## config.mk

```make
export PLATFORM = ihp-sg13g2
export DESIGN_NAME = darkbus_arb
export DESIGN_NICKNAME = d
export VERILOG_FILES = /design/src/rtl/darkbus_arb.sv
export SDC_FILE = /design/constraint.sdc
export NUM_CORES = 1
export LEC_CHECK = 0
export ABC_AREA = 1
export BUFFER_PORTS_ARGS = -buffer_cell sg13g2_buf_1
export CORE_MARGIN = 20
export CORE_UTILIZATION = 49
export CTS_BUF_LIST = sg13g2_buf_4 sg13g2_buf_8 sg13g2_buf_16
export DETAILED_ROUTE_END_ITERATION = 8
export PLACE_DENSITY = 0.83
export SYNTH_ARGS = -nofsm -noshare
export SYNTH_HDL_FRONTEND = slang
export SYNTH_SLANG_ARGS = --single-unit
```

## constraint.sdc

```tcl
create_clock -name XCLK -period 1.4 [get_ports XCLK]
set_clock_uncertainty 0.2 [all_clocks]
set_input_delay 0.28 -clock XCLK [delete_from_list [all_inputs] [get_ports XCLK]]
set_output_delay 0.28 -clock XCLK [all_outputs]
set_load 0.05 [all_outputs]
```

## src/rtl/darkbus_arb.sv

```systemverilog
// rtl/darkbus_arb.sv - two-master round-robin arbiter onto a single device bus
// Optional BUSY timeout with ERR response: define DARKBUS_ARB_TIMEOUT_EN.
module darkbus_arb #(
    parameter int unsigned TIMEOUT_CYC = 15
) (
    input  logic        XCLK,
    input  logic        XRES,
    input  logic        M0_EN,
    input  logic        M0_WE,
    input  logic        M0_RE,
    input  logic [3:0]  M0_BE,
    input  logic [31:0] M0_ADDR,
    input  logic [31:0] M0_WDATA,
    output logic [31:0] M0_RDATA,
    output logic        M0_ACK,
    output logic        M0_ERR,
    input  logic        M1_EN,
    input  logic        M1_WE,
    input  logic        M1_RE,
    input  logic [3:0]  M1_BE,
    input  logic [31:0] M1_ADDR,
    input  logic [31:0] M1_WDATA,
    output logic [31:0] M1_RDATA,
    output logic        M1_ACK,
    output logic        M1_ERR,
    output logic        S_EN,
    output logic        S_WE,
    output logic        S_RE,
    output logic [3:0]  S_BE,
    output logic [31:0] S_ADDR,
    output logic [31:0] S_WDATA,
    input  logic [31:0] S_RDATA,
    input  logic        S_WACK,
    input  logic        S_RACK
);

    typedef enum logic [1:0] {IDLE, BUSY, RESP} state_t;

    state_t      state;
    logic        gnt;
    logic        last;

    logic        req0;
    logic        req1;
    logic        pick1;
    logic        sel_we;
    logic        sel_re;
    logic [3:0]  sel_be;
    logic [31:0] sel_addr;
    logic [31:0] sel_wdata;
    logic        dev_ack;
    logic [31:0] rd_val;

    if (TIMEOUT_CYC < 1 || TIMEOUT_CYC > 255) begin : g_bad_timeout
        $error("darkbus_arb: TIMEOUT_CYC must be in 1..255");
    end

    // A strobe-less EN is not a request; on contention the master not granted last wins.
    assign req0  = M0_EN & (M0_WE | M0_RE);
    assign req1  = M1_EN & (M1_WE | M1_RE);
    assign pick1 = req1 & (~req0 | ~last);

    assign sel_we    = pick1 ? M1_WE    : M0_WE;
    assign sel_re    = pick1 ? M1_RE    : M0_RE;
    assign sel_be    = pick1 ? M1_BE    : M0_BE;
    assign sel_addr  = pick1 ? M1_ADDR  : M0_ADDR;
    assign sel_wdata = pick1 ? M1_WDATA : M0_WDATA;

    assign dev_ack = S_WACK | S_RACK;
    assign rd_val  = S_WE ? 32'h0 : S_RDATA;

`ifdef DARKBUS_ARB_TIMEOUT_EN
    logic [7:0] tcnt;
    logic       tmo;
    assign tmo = (tcnt == 8'(TIMEOUT_CYC - 1));
`endif

    always_ff @(posedge XCLK) begin
        if (XRES) begin
            state    <= IDLE;
            gnt      <= 1'b0;
            last     <= 1'b1;
            M0_RDATA <= 32'h0;
            M0_ACK   <= 1'b0;
            M0_ERR   <= 1'b0;
            M1_RDATA <= 32'h0;
            M1_ACK   <= 1'b0;
            M1_ERR   <= 1'b0;
            S_EN     <= 1'b0;
            S_WE     <= 1'b0;
            S_RE     <= 1'b0;
            S_BE     <= 4'h0;
            S_ADDR   <= 32'h0;
            S_WDATA  <= 32'h0;
`ifdef DARKBUS_ARB_TIMEOUT_EN
            tcnt     <= 8'h0;
`endif
        end else begin
            case (state)
                IDLE: begin
                    if (req0 | req1) begin
                        gnt     <= pick1;
                        S_EN    <= 1'b1;
                        S_WE    <= sel_we;
                        S_RE    <= sel_re & ~sel_we;
                        S_BE    <= sel_be;
                        S_ADDR  <= sel_addr;
                        S_WDATA <= sel_wdata;
`ifdef DARKBUS_ARB_TIMEOUT_EN
                        tcnt    <= 8'h0;
`endif
                        state   <= BUSY;
                    end
                end
                BUSY: begin
                    // Master EN is deliberately ignored here: a granted transfer always completes.
                    if (dev_ack) begin
                        S_EN     <= 1'b0;
                        S_WE     <= 1'b0;
                        S_RE     <= 1'b0;
                        M0_ACK   <= ~gnt;
                        M1_ACK   <= gnt;
                        M0_RDATA <= gnt ? 32'h0 : rd_val;
                        M1_RDATA <= gnt ? rd_val : 32'h0;
                        last     <= gnt;
                        state    <= RESP;
                    end
`ifdef DARKBUS_ARB_TIMEOUT_EN
                    else if (tmo) begin
                        S_EN    <= 1'b0;
                        S_WE    <= 1'b0;
                        S_RE    <= 1'b0;
                        S_BE    <= 4'h0;
                        S_ADDR  <= 32'h0;
                        S_WDATA <= 32'h0;
                        M0_ERR  <= ~gnt;
                        M1_ERR  <= gnt;
                        last    <= gnt;
                        state   <= RESP;
                    end else begin
                        tcnt <= tcnt + 8'h1;
                    end
`endif
                end
                RESP: begin
                    M0_ACK   <= 1'b0;
                    M1_ACK   <= 1'b0;
                    M0_ERR   <= 1'b0;
                    M1_ERR   <= 1'b0;
                    M0_RDATA <= 32'h0;
                    M1_RDATA <= 32'h0;
                    state    <= IDLE;
                end
                default: state <= IDLE;
            endcase
        end
    end

endmodule

```

==> key figures, run 1 <==
Global routing
  – Initial antenna violation count: 0
  – Number of global-route vias before repair: 8685
  – Global-route wire length before repair: 70.4 mm
  – Tot GR Track Use: 16.4%
  – Largest net degree at the start of global routing: 17
  – Grt ovf: 0

Floorplanning
  – Starting Density: 50.9%
  – Die area: 38700 µm²
  – I/O pin total: 317
  – Tap cells: 0
  – Row cnt: 40
  – Height of the die: 197 µm
  – Die W: 197 µm
  – Core ar.: 23700 µm²

Cells and area
  – Most frequent cells in the layout: buf_1, dlygate4sd3_1, tiehi
  – Area growth from synthesis to layout: 67.9%
  – Post-route insts no fill: 1422
  – Ant diodes: 0
  – Most common cell after layout, fill and taps aside: buf_1
  – Layout Utilization: 85.4%
  – Nets@finish: 1589
  – Share of cells above drive strength 1: 9.85%

Worst setup path
  – Most used cell, CP: buf_8
  – CP max FO: 8
  – Register-to-Register Setup Slack: 0.04 ns
  – Critical Path RT: 1.42 ns
  – Worst Reg-to-Reg Cells: 7
  – Cell Chain, Critical Path: nor2_2 -> nor2b_2 -> buf_8 -> buf_8 -> buf_2 -> o21ai_1 -> a21oi_1
  – Arrival time worst endpoint: 1.38 ns
  – Worst R2R End: S_WDATA[24]$_SDFFE_PP0P_
  – Type of origin of the critical path: flip-flop
  – CP Class: flip-flop to flip-flop
  – Reg2Reg Launch Point: state[1]$_SDFFE_PP0P_
  – CP max stage cell: dfrbpq_2
  – CP peak stage delay: 0.20 ns
  – Setup crit end kind: flip-flop

Detailed routing
  – DR pass1 iterations: 5
  – Metal4 WL: 6.27 mm
  – Metal3 wire len: 19.7 mm
  – Vias per cell: 6.33
  – DR WL/cell: 34.6 µm
  – ANT nets after route: 0
  – Metal2 Routed Length: 22.8 mm
  – DRT Wirelength: 49.2 mm
  – DRC: 0
  – Initial drt markers: 1188
  – Total number of vias: 8995

Yosys
  – Post-Syn Area: 12000 µm²
  – Post-synthesis simple-gate area fraction: 12.4%
  – Cells after Synth: 683
  – Largest family of logic cells by synthesized area: compound AO/OA/AOI/OAI gates
  – XOR/XNOR Fraction of Synth Area: 0%
  – Seq/Total Area, Yosys: 57.4%
  – Top_reg_cell synth: dfrbpq_1
  – Syn avg cell area: 17.6 µm²
  – Post-synthesis mux area share: 0%
  – Synthesis-stage register bit count: 141
  – Yosys cell types: 22
  – Yosys warnings: 1
  – Compound-Gate Fraction of Synth Area: 22.0%

Power and ir drop
  – P_leak: 442 nW
  – Peak supply drop: 9.62 mV
  – Power Density: 656 nW/µm²

Timing
  – Minimum clock period: 1.36 ns
  – Setup WS post-layout: 0.0420 ns
  – Fin crit share: 97.0%
  – Final Max Slew Viols: 0
  – RSZ-0062 raised after global routing: true
  – Achievable Freq: 736 MHz
  – Final setup violating endpoints: 0
  – Slew headroom: 89.3%
  – Pins over their fanout limit: 1
  – Slew @ Worst Pin: 0.269 ns
  – Final hold violation count: 0

Place
  – Dpl hpwl: 27.0 mm
  – Port Buf Inserts: 314
  – RD Place Congestion: 0.653
  – Post-Place Setup Slack: -0.0673 ns
  – Placed Instances: 1199

Clock tree
  – Worst-path clk slew: 0.03 ns
  – Root buffer cell: buf_8
  – CTS Buffer Depth: 3
  – Skew-Pair Late Insertion Delay: 0.36 ns
  – H-tree depth: 5
  – CTS tree: built
  – Cts bufs inserted: 49
  – CTS Sinks: 141

Job
  – Max Cap Viol: 0

Min path
  – Worst hold start: S_RDATA[4]
  – Hold EP: M0_RDATA[4]$_SDFFE_PP0P_
  – Hold Path Class: primary input to flip-flop
  – WHS Path Cells: 4

Run status
  – Failing checks: fanout limit
  – Status: finished, violations left
-- state kept, by name, indices dropped and copies added (netlist names) --
name and flops:
M0_ACK 1, M0_RDATA 32, M1_ACK 1, M1_RDATA 32
S_ADDR 32, S_BE 4, S_EN 1, S_RE 1
S_WDATA 32, S_WE 1, gnt 1, last 1
state 2
-- cell usage after synthesis (4+ instances only) --
cell type / n / area share (%)
a21oi_1: 143 / 11
dfrbpq_1: 141 / 57
nand2_1: 77 / 4.6
nor2_1: 70 / 4.2
o21ai_1: 70 / 5.3
a22oi_1: 63 / 5.7
nor2b_1: 35 / 2.6
buf_2: 23 / 1.7
buf_8: 22 / 4.3
buf_1: 12 / 0.72
buf_4: 5 / 0.60
inv_4: 4 / 0.36
-- cell families after synthesis --
group           count (synthesis)
buf+inv                        71
simple gates                  191
compound gates                278
flops                         141
other cells                     2
-- critical path: cells and delay by family, from the launching register on --
kind | cells | cell delay, ns
AOI/OAI and AO/OA | 2 | 0.22
and+or+nand+nor | 2 | 0.24
buffers and inverters | 3 | 0.35
DFF | 1 | 0.20
-- report_power, final --
group          switching [mW]  internal, mW
Combinational            1.44         0.826
Sequential              0.156          5.85
Clock                    1.57          3.41
Total                    3.17          10.1
-- layout make-up --
| type | count | area (µm²) |
|---|---|---|
| clock buffer | 49 | 1500 |
| fill | 684 | 3460 |
| sequential | 141 | 6910 |
| clock inverter | 13 | 70.8 |
| timing repair buffer | 600 | 6420 |
| inverter | 7 | 59.9 |
| multi-input combinational | 469 | 4190 |
| tie | 143 | 1040 |
-- routing by layer --
layer	part of all wire, %	GRT usage, %
Metal2	46	41.6
Metal3	40	23.0
Metal4	13	3.21
Metal5	0.77	0.323
-- worst max-delay path by stage --
stage,from,endpoint,slack (ns),cells after the start
after floorplan,S_WACK,M1_RDATA[18]$_SDFFE_PP0P_,0.18,7
after global placement,M1_WE,S_ADDR[21]$_SDFFE_PP0P_,-0.03,9
after detailed placement,M0_WE,S_ADDR[17]$_SDFFE_PP0P_,-0.07,9
after global routing,state[0]$_SDFFE_PP0P_,S_WDATA[15]$_SDFFE_PP0P_,-0.03,8
after CTS,S_WE$_SDFFE_PP0P_,S_WE,0.008,1
final,state[1]$_SDFFE_PP0P_,S_WDATA[24]$_SDFFE_PP0P_,0.04,7
-- per-stage QoR --
step                      total power [mW]  hold slack [ns]  cell area, µm²  setup TNS, ns
after floorplan                       7.14            0.103           13100              0
after detailed placement              7.78            0.105           15900          -2.08
after CTS                             12.9          0.00133           20100              0
final                                 13.3           0.0241           20200              0
after global placement                7.74           0.0901           15900         -0.561
after global routing                  13.6          0.00554           20200        -0.0568
-- timing repair --
action,in CTS,in global routing
setup buffers,0,1
endpoints found under the setup margin,2,45
resized for setup,2,15
pin swaps,0,1
hold buffers,160,0
endpoints found under the hold margin,109,0
Power figures use the tool's default switching activity.
==> run 2: changes to the inputs <==
--- a/config.mk
+++ b/config.mk
@@ -5,13 +5,12 @@
 export SDC_FILE = /design/constraint.sdc
 export NUM_CORES = 1
 export LEC_CHECK = 0
-export ABC_AREA = 1
 export BUFFER_PORTS_ARGS = -buffer_cell sg13g2_buf_1
 export CORE_MARGIN = 20
-export CORE_UTILIZATION = 49
+export CORE_UTILIZATION = 50
 export CTS_BUF_LIST = sg13g2_buf_4 sg13g2_buf_8 sg13g2_buf_16
 export DETAILED_ROUTE_END_ITERATION = 8
-export PLACE_DENSITY = 0.83
+export PLACE_DENSITY = 0.84
 export SYNTH_ARGS = -nofsm -noshare
 export SYNTH_HDL_FRONTEND = slang
 export SYNTH_SLANG_ARGS = --single-unit
==> key figures, run 2 <==
Clock tree
  – Root buffer cell: buf_8
  – CTS Sinks: 141
  – Worst-path clk slew: 0.03 ns
  – CTS tree: built
  – CTS Buffer Depth: 3
  – H-tree depth: 5
  – Cts bufs inserted: 49
  – Skew-Pair Late Insertion Delay: 0.36 ns

Place
  – Port Buf Inserts: 314
  – Post-Place Setup Slack: -0.122 ns
  – Dpl hpwl: 26.8 mm
  – Cell Area, Placed: 16400 µm²
  – RD Place Congestion: 0.623

Yosys
  – Most frequent cell after synthesis: dfrbpq_1
  – Leading area contributor after synthesis: dfrbpq_1
  – Cells after Synth: 744
  – Top cell type's share of synthesized area: 54.6%
  – Top_reg_cell synth: dfrbpq_1
  – Yosys warnings: 1
  – Largest cells by area after synthesis: dfrbpq_1, mux2_1, inv_1
  – Seq/Total Area, Yosys: 54.6%
  – Post-Syn Area: 12700 µm²
  – Syn avg cell area: 17.0 µm²
  – Synthesis-stage register bit count: 141
  – Commonest cells post-synth: dfrbpq_1, inv_1, a21oi_1
  – Yosys cell types: 24

Run status
  – Failing checks: fanout limit
  – Status: finished, violations left

Power and ir drop
  – Peak supply drop: 6.42 mV
  – P_leak: 466 nW
  – Power Density: 637 nW/µm²

Timing
  – RSZ-0062 raised after global routing: false
  – Setup_tns: 0 ns
  – Slew @ Worst Pin: 0.274 ns
  – Minimum clock period: 1.35 ns
  – Final setup violating endpoints: 0
  – Fin crit share: 96.6%
  – Fin Hold WS: 0.0141 ns
  – Setup WS post-layout: 0.0481 ns
  – Achievable Freq: 740 MHz
  – Slew headroom: 89.1%
  – Pins over their fanout limit: 1
  – Final hold violation count: 0
  – Final Max Slew Viols: 0

Worst setup path
  – Arrival time worst endpoint: 1.37 ns
  – Critical Path RT: 1.42 ns
  – CP max FO: 8
  – Register-to-Register Setup Slack: 0.06 ns
  – Setup crit end kind: flip-flop
  – Type of origin of the critical path: primary input
  – CP Class: primary input to flip-flop

Floorplanning
  – Die W: 199 µm
  – Starting Density: 51.4%
  – Row cnt: 41
  – Die area: 39700 µm²
  – Tap cells: 0
  – Core ar.: 24600 µm²
  – I/O pin total: 317
  – Height of the die: 199 µm

Min path
  – Hold Path Class: primary input to flip-flop

Detailed routing
  – Total number of vias: 8717
  – DR pass1 iterations: 5
  – Metal2 Routed Length: 23.7 mm
  – ANT nets after route: 0
  – Metal3 wire len: 17.0 mm
  – DRC: 0
  – Vias per cell: 5.95
  – DR WL/cell: 32.7 µm
  – Metal4 WL: 7.14 mm
  – Initial drt markers: 944
  – DRT Wirelength: 48.0 mm

Cells and area
  – Filler instances: 769
  – Area growth from synthesis to layout: 63.1%
  – Most common cell after layout, fill and taps aside: buf_1
  – Nets@finish: 1633
  – Most frequent cells in the layout: buf_1, dlygate4sd3_1, inv_1
  – Ant diodes: 0
  – Share of cells above drive strength 1: 7.64%
  – Fin area: 20700 µm²

Job
  – Max Cap Viol: 0

Global routing
  – Global-route wire length before repair: 67.8 mm
  – Initial antenna violation count: 0
  – Largest net degree at the start of global routing: 17
  – Tot GR Track Use: 15.8%
  – Grt ovf: 0
  – Number of global-route vias before repair: 8285
run 2: cell types whose count changed after synthesis, moves of 4 or more:
cell	previous run	this run
mux2_1	0	69
a21oi_1	143	75
inv_4	4	0
inv_1	3	139
buf_2	23	16
nand2_1	77	2
buf_1	12	22
buf_8	22	7
buf_4	5	14
run 2: path summary, 6_finish.rpt:
kind,from,endpoint,depth (start not counted)
hold / removal,S_RDATA[14],M1_RDATA[14]$_SDFFE_PP0P_,4
hold reg to reg,S_EN$_SDFFE_PP0P_,S_EN$_SDFFE_PP0P_,2
setup / recovery,XRES,S_ADDR[13]$_SDFFE_PP0P_,8
setup reg to reg,last$_SDFFE_PP1P_,S_ADDR[0]$_SDFFE_PP0P_,6
run 2: critical path: stages:
cell,delay (ns)
dlygate4sd3_1,0.38
buf_1,0.08
inv_1,0.07
buf_8,0.10
buf_2,0.10
buf_2,0.13
o21ai_1,0.07
a21oi_1,0.15
run 2: cell type report:
| class | count | area, µm² | share of cell area, % |
|---|---|---|---|
| clock inverters | 13 | 70.8 | 0.343 |
| repair buffers | 578 | 6050 | 29.3 |
| flip-flops and latches | 141 | 6910 | 33.4 |
| multi-input cells | 403 | 4320 | 20.9 |
| inverters | 139 | 757 | 3.66 |
| tie cells | 143 | 1040 | 5.03 |
| clock buffers | 49 | 1500 | 7.28 |
run 2: repair_timing:
action                                  4_1_cts  5_1_grt
endpoints found under the hold margin       115        0
setup buffers                                 0        1
hold buffers                                160        0
resized for setup                             0        5
endpoints found under the setup margin        0       16
run 2: metal layers:
metal   vias to the layer above  GRT usage, %  share of wire (%)
Metal1                     3847             -                  -
Metal5                        -             0              0.058
Metal3                      733          19.2                 36
Metal4                       12          4.95                 15
Metal2                     4125          42.5                 50
run 2: cells by family (layout without fill, tap and decap cells):
family          after synthesis  count (layout)  share of synthesized area, %
compound gates              217             217                          16.7
buf+inv                     198             779                          11.3
flops                       141             141                          54.6
mux                          69              69                          9.89
other cells                   2             143                         0.115
simple gates                117             117                          7.45
run 2: metrics by stage:
step           utilization [%]  power, mW  cells
5_1_grt                   83.9       13.5   1466
4_1_cts                   83.8       12.9   1465
3_5_place_dp              66.8       7.73   1243
2_1_floorplan                -       7.15    885
3_3_place_gp              66.8       7.68   1243
6_report                  83.9       13.1   1466
run 2: power breakdown:
group / switching (mW) / internal [mW]
sequential: 0.140 / 5.84
combinational: 1.33 / 0.834
clock: 1.59 / 3.41
==> run 3: changes to the inputs <==
--- a/config.mk
+++ b/config.mk
@@ -10,7 +10,9 @@
 export CORE_UTILIZATION = 50
 export CTS_BUF_LIST = sg13g2_buf_4 sg13g2_buf_8 sg13g2_buf_16
 export DETAILED_ROUTE_END_ITERATION = 8
+export GPL_ROUTABILITY_DRIVEN = 0
 export PLACE_DENSITY = 0.84
+export SETUP_SLACK_MARGIN = 0.5
 export SYNTH_ARGS = -nofsm -noshare
 export SYNTH_HDL_FRONTEND = slang
 export SYNTH_SLANG_ARGS = --single-unit
==> key figures, run 3 <==
Floorplanning
  – Die W: 199 µm
  – Row cnt: 41
  – Starting Density: 51.4%
  – Height of the die: 199 µm
  – I/O pin total: 317

Clock tree
  – Post-CTS sizing: 678
  – Root buffer cell: buf_8
  – CTS Sinks: 141
  – H-tree depth: 5
  – Post-CTS Hold Buffers: 138
  – CTS Buffer Depth: 3
  – Cts bufs inserted: 49
  – # Post-CTS Setup Buffers: 127

Yosys
  – Most frequent cell after synthesis: dfrbpq_1
  – Top_reg_cell synth: dfrbpq_1
  – Synthesis-stage register bit count: 141
  – Leading area contributor after synthesis: dfrbpq_1
  – Post-Syn Area: 12700 µm²
  – Commonest cells post-synth: dfrbpq_1, inv_1, a21oi_1
  – Seq/Total Area, Yosys: 54.6%
  – Yosys cell types: 24
  – Syn avg cell area: 17.0 µm²
  – Cells after Synth: 744
  – Yosys warnings: 1
  – Largest cells by area after synthesis: dfrbpq_1, mux2_1, inv_1
  – Top cell type's share of synthesized area: 54.6%

Run status
  – Stop stage: clock tree synthesis (4_1_cts)
  – Status: aborted with a tool error
  – Run Error: [ERROR DPL-0038] Utilization greater than 100%, impossible to legalize

Place
  – Dpl hpwl: 26.8 mm
  – Port Buf Inserts: 314
run 3: kinds of logic after synthesis:
family,share of synthesized area [%]
DFF,54.6
muxes,9.89
AOI/OAI and AO/OA,16.7
other,0.115
and+or+nand+nor,7.45
buffers and inverters,11.3
run 3: metrics by stage:
stage,TNS [ns],cell area (µm²),setup slack (ns),util [%],instances
floorplan,0,14000,0.139,-,885
global placement,-1.35,16500,-0.0471,67.1,1249
detailed placement,-4.85,16500,-0.218,67.1,1250
==> run 4: changes to the inputs <==
==> config.mk (replaced) <==
export PLATFORM = ihp-sg13g2
export DESIGN_NAME = darkbus_arb
export DESIGN_NICKNAME = d
export VERILOG_FILES = /design/src/rtl/darkbus_arb.sv
export SDC_FILE = /design/constraint.sdc
export NUM_CORES = 1
export LEC_CHECK = 0
export BUFFER_PORTS_ARGS = -buffer_cell sg13g2_buf_1
export CORE_MARGIN = 20
export CORE_UTILIZATION = 40
export DETAILED_ROUTE_END_ITERATION = 8
export GPL_ROUTABILITY_DRIVEN = 0
export PLACE_DENSITY_LB_ADDON = 0.15
export SYNTH_ARGS = -nofsm -noshare
export SYNTH_HDL_FRONTEND = slang
export SYNTH_SLANG_ARGS = --single-unit
==> key figures, run 4 (synthesized netlist as in run 2, its figures left out) <==
Timing
  – Minimum clock period: 1.37 ns
  – Achievable Freq: 728 MHz
  – RSZ-0062 raised after global routing: true
  – Slew headroom: 89.2%
  – Slew @ Worst Pin: 0.272 ns
  – Final Max Slew Viols: 0
  – Final hold violation count: 0
  – Fin crit share: 98.1%
  – Pins over their fanout limit: 1
  – Final setup violating endpoints: 0

Power and ir drop
  – Power Density: 616 nW/µm²
  – Design Power: 13.0 mW
  – Peak supply drop: 10.2 mV
  – P_leak: 806 nW

Clock tree
  – H-tree depth: 5
  – Skew-Pair Late Insertion Delay: 0.37 ns
  – Cts bufs inserted: 49
  – CTS tree: built
  – CTS Buffer Depth: 3
  – CTS Sinks: 141
  – Worst-path clk slew: 0.03 ns
  – Root buffer cell: buf_8
  – # Post-CTS Setup Buffers: 0

Cells and area
  – Most frequent cells in the layout: buf_1, dlygate4sd3_1, inv_1
  – Share of cells above drive strength 1: 8.46%
  – Ant diodes: 0
  – Area growth from synthesis to layout: 66.2%
  – Fin area: 21000 µm²
  – Post-route insts no fill: 1490
  – Nets@finish: 1657
  – Most common cell after layout, fill and taps aside: buf_1

Detailed routing
  – DRC: 0
  – DRT Wirelength: 37.9 mm
  – DR WL/cell: 25.4 µm
  – Vias per cell: 5.10
  – DR pass1 iterations: 5
  – ANT nets after route: 0
  – Total number of vias: 7599
  – Initial drt markers: 307

Floorplanning
  – Row cnt: 46
  – Die area: 47500 µm²
  – I/O pin total: 317
  – Height of the die: 218 µm
  – Starting Density: 41.0%
  – Core ar.: 30900 µm²
  – Tap cells: 0
  – Die W: 218 µm

Global routing
  – Largest net degree at the start of global routing: 17
  – Grt ovf: 0
  – Initial antenna violation count: 0
  – Tot GR Track Use: 10.4%
  – Number of global-route vias before repair: 7853
  – Global-route wire length before repair: 56.4 mm

Min path
  – Hold EP: gnt$_SDFFE_PP0P_
  – Worst hold start: XRES
  – WHS Path Cells: 3
  – Hold Path Class: primary input to flip-flop

Worst setup path
  – Critical Path RT: 1.44 ns
  – Type of origin of the critical path: primary input
  – Setup crit end kind: flip-flop
  – Worst R2R End: S_ADDR[8]$_SDFFE_PP0P_
  – Register-to-Register Setup Slack: 0.06 ns
  – CP max FO: 3
  – Reg2Reg Launch Point: state[1]$_SDFFE_PP0P_
  – Arrival time worst endpoint: 1.41 ns
  – Worst Reg-to-Reg Cells: 7
  – CP Class: primary input to flip-flop

Place
  – Dpl hpwl: 26.5 mm
  – Port Buf Inserts: 314
  – Cell Area, Placed: 16700 µm²
  – Placed Instances: 1262

Run status
  – Status: finished, violations left
  – Failing checks: fanout limit

Job
  – Max Cap Viol: 0
-- run 4: worst max-delay path by stage --
| stage | to | startpoint | slack (ns) |
|---|---|---|---|
| finish | state[0]$_SDFFE_PP0P_ | S_RACK | 0.03 |
| global route | state[0]$_SDFFE_PP0P_ | S_RACK | -0.04 |
| CTS | S_WE | S_WE$_SDFFE_PP0P_ | 0.03 |
| detailed placement | S_BE[0]$_SDFFE_PP0P_ | M1_WE | -0.14 |
| global placement | S_ADDR[26]$_SDFFE_PP0P_ | M1_WE | -0.1 |
| floorplan | S_RE$_SDFFE_PP0P_ | M1_WE | 0.14 |
-- run 4: cell type report --
type                            instances  area, µm²
Clock buffer                           49       1500
Clock inverter                         13       70.8
Fill cell                            1416       9840
Inverter                              139        757
Multi-Input combinational cell        403       4320
Sequential cell                       141       6910
Tie cell                              143       1040
Timing Repair Buffer                  602       6450
-- run 4: routing by layer --
layer   GRT usage (%)  wire [µm]
Metal5              0          0
Metal4          0.574       1750
Metal3           15.5      15800
Metal2           27.0      20400
-- run 4: metrics by stage --
stage / worst slack (ns) / TNS (ns) / hold slack (ns) / util (%)
floorplan: 0.137 / 0 / 0.0801 / -
global placement: -0.0995 / -3.90 / 0.100 / 54.2
detailed placement: -0.139 / -4.96 / 0.0986 / 54.2
CTS: 0.0251 / 0 / 0.000270 / 68.1
global route: -0.0383 / -0.0451 / 0.00714 / 68.1
finish: 0.0259 / 0 / 0.00338 / 68.1
-- run 4: critical path: stages --
cell           delay, ns
dlygate4sd3_1       0.37
buf_1               0.08
nor2_1              0.12
dlygate4sd3_1       0.42
a21oi_1             0.07
nor3_1              0.08
-- run 4: power breakdown --
part | internal, mW | total, mW | switching (mW)
sequential | 5.84 | 5.96 | 0.114
combinational | 0.910 | 2.14 | 1.23
clock | 3.41 | 4.86 | 1.45
total | 10.2 | 13.0 | 2.80
-- run 4: repair_timing --
action | 4_1_cts | 5_1_grt
hold endpoints to repair | 128 | 0
resized for setup | 1 | 8
cloned | 0 | 0
hold buffers | 166 | 0
pin swaps | 0 | 0
setup endpoints to repair | 1 | 15
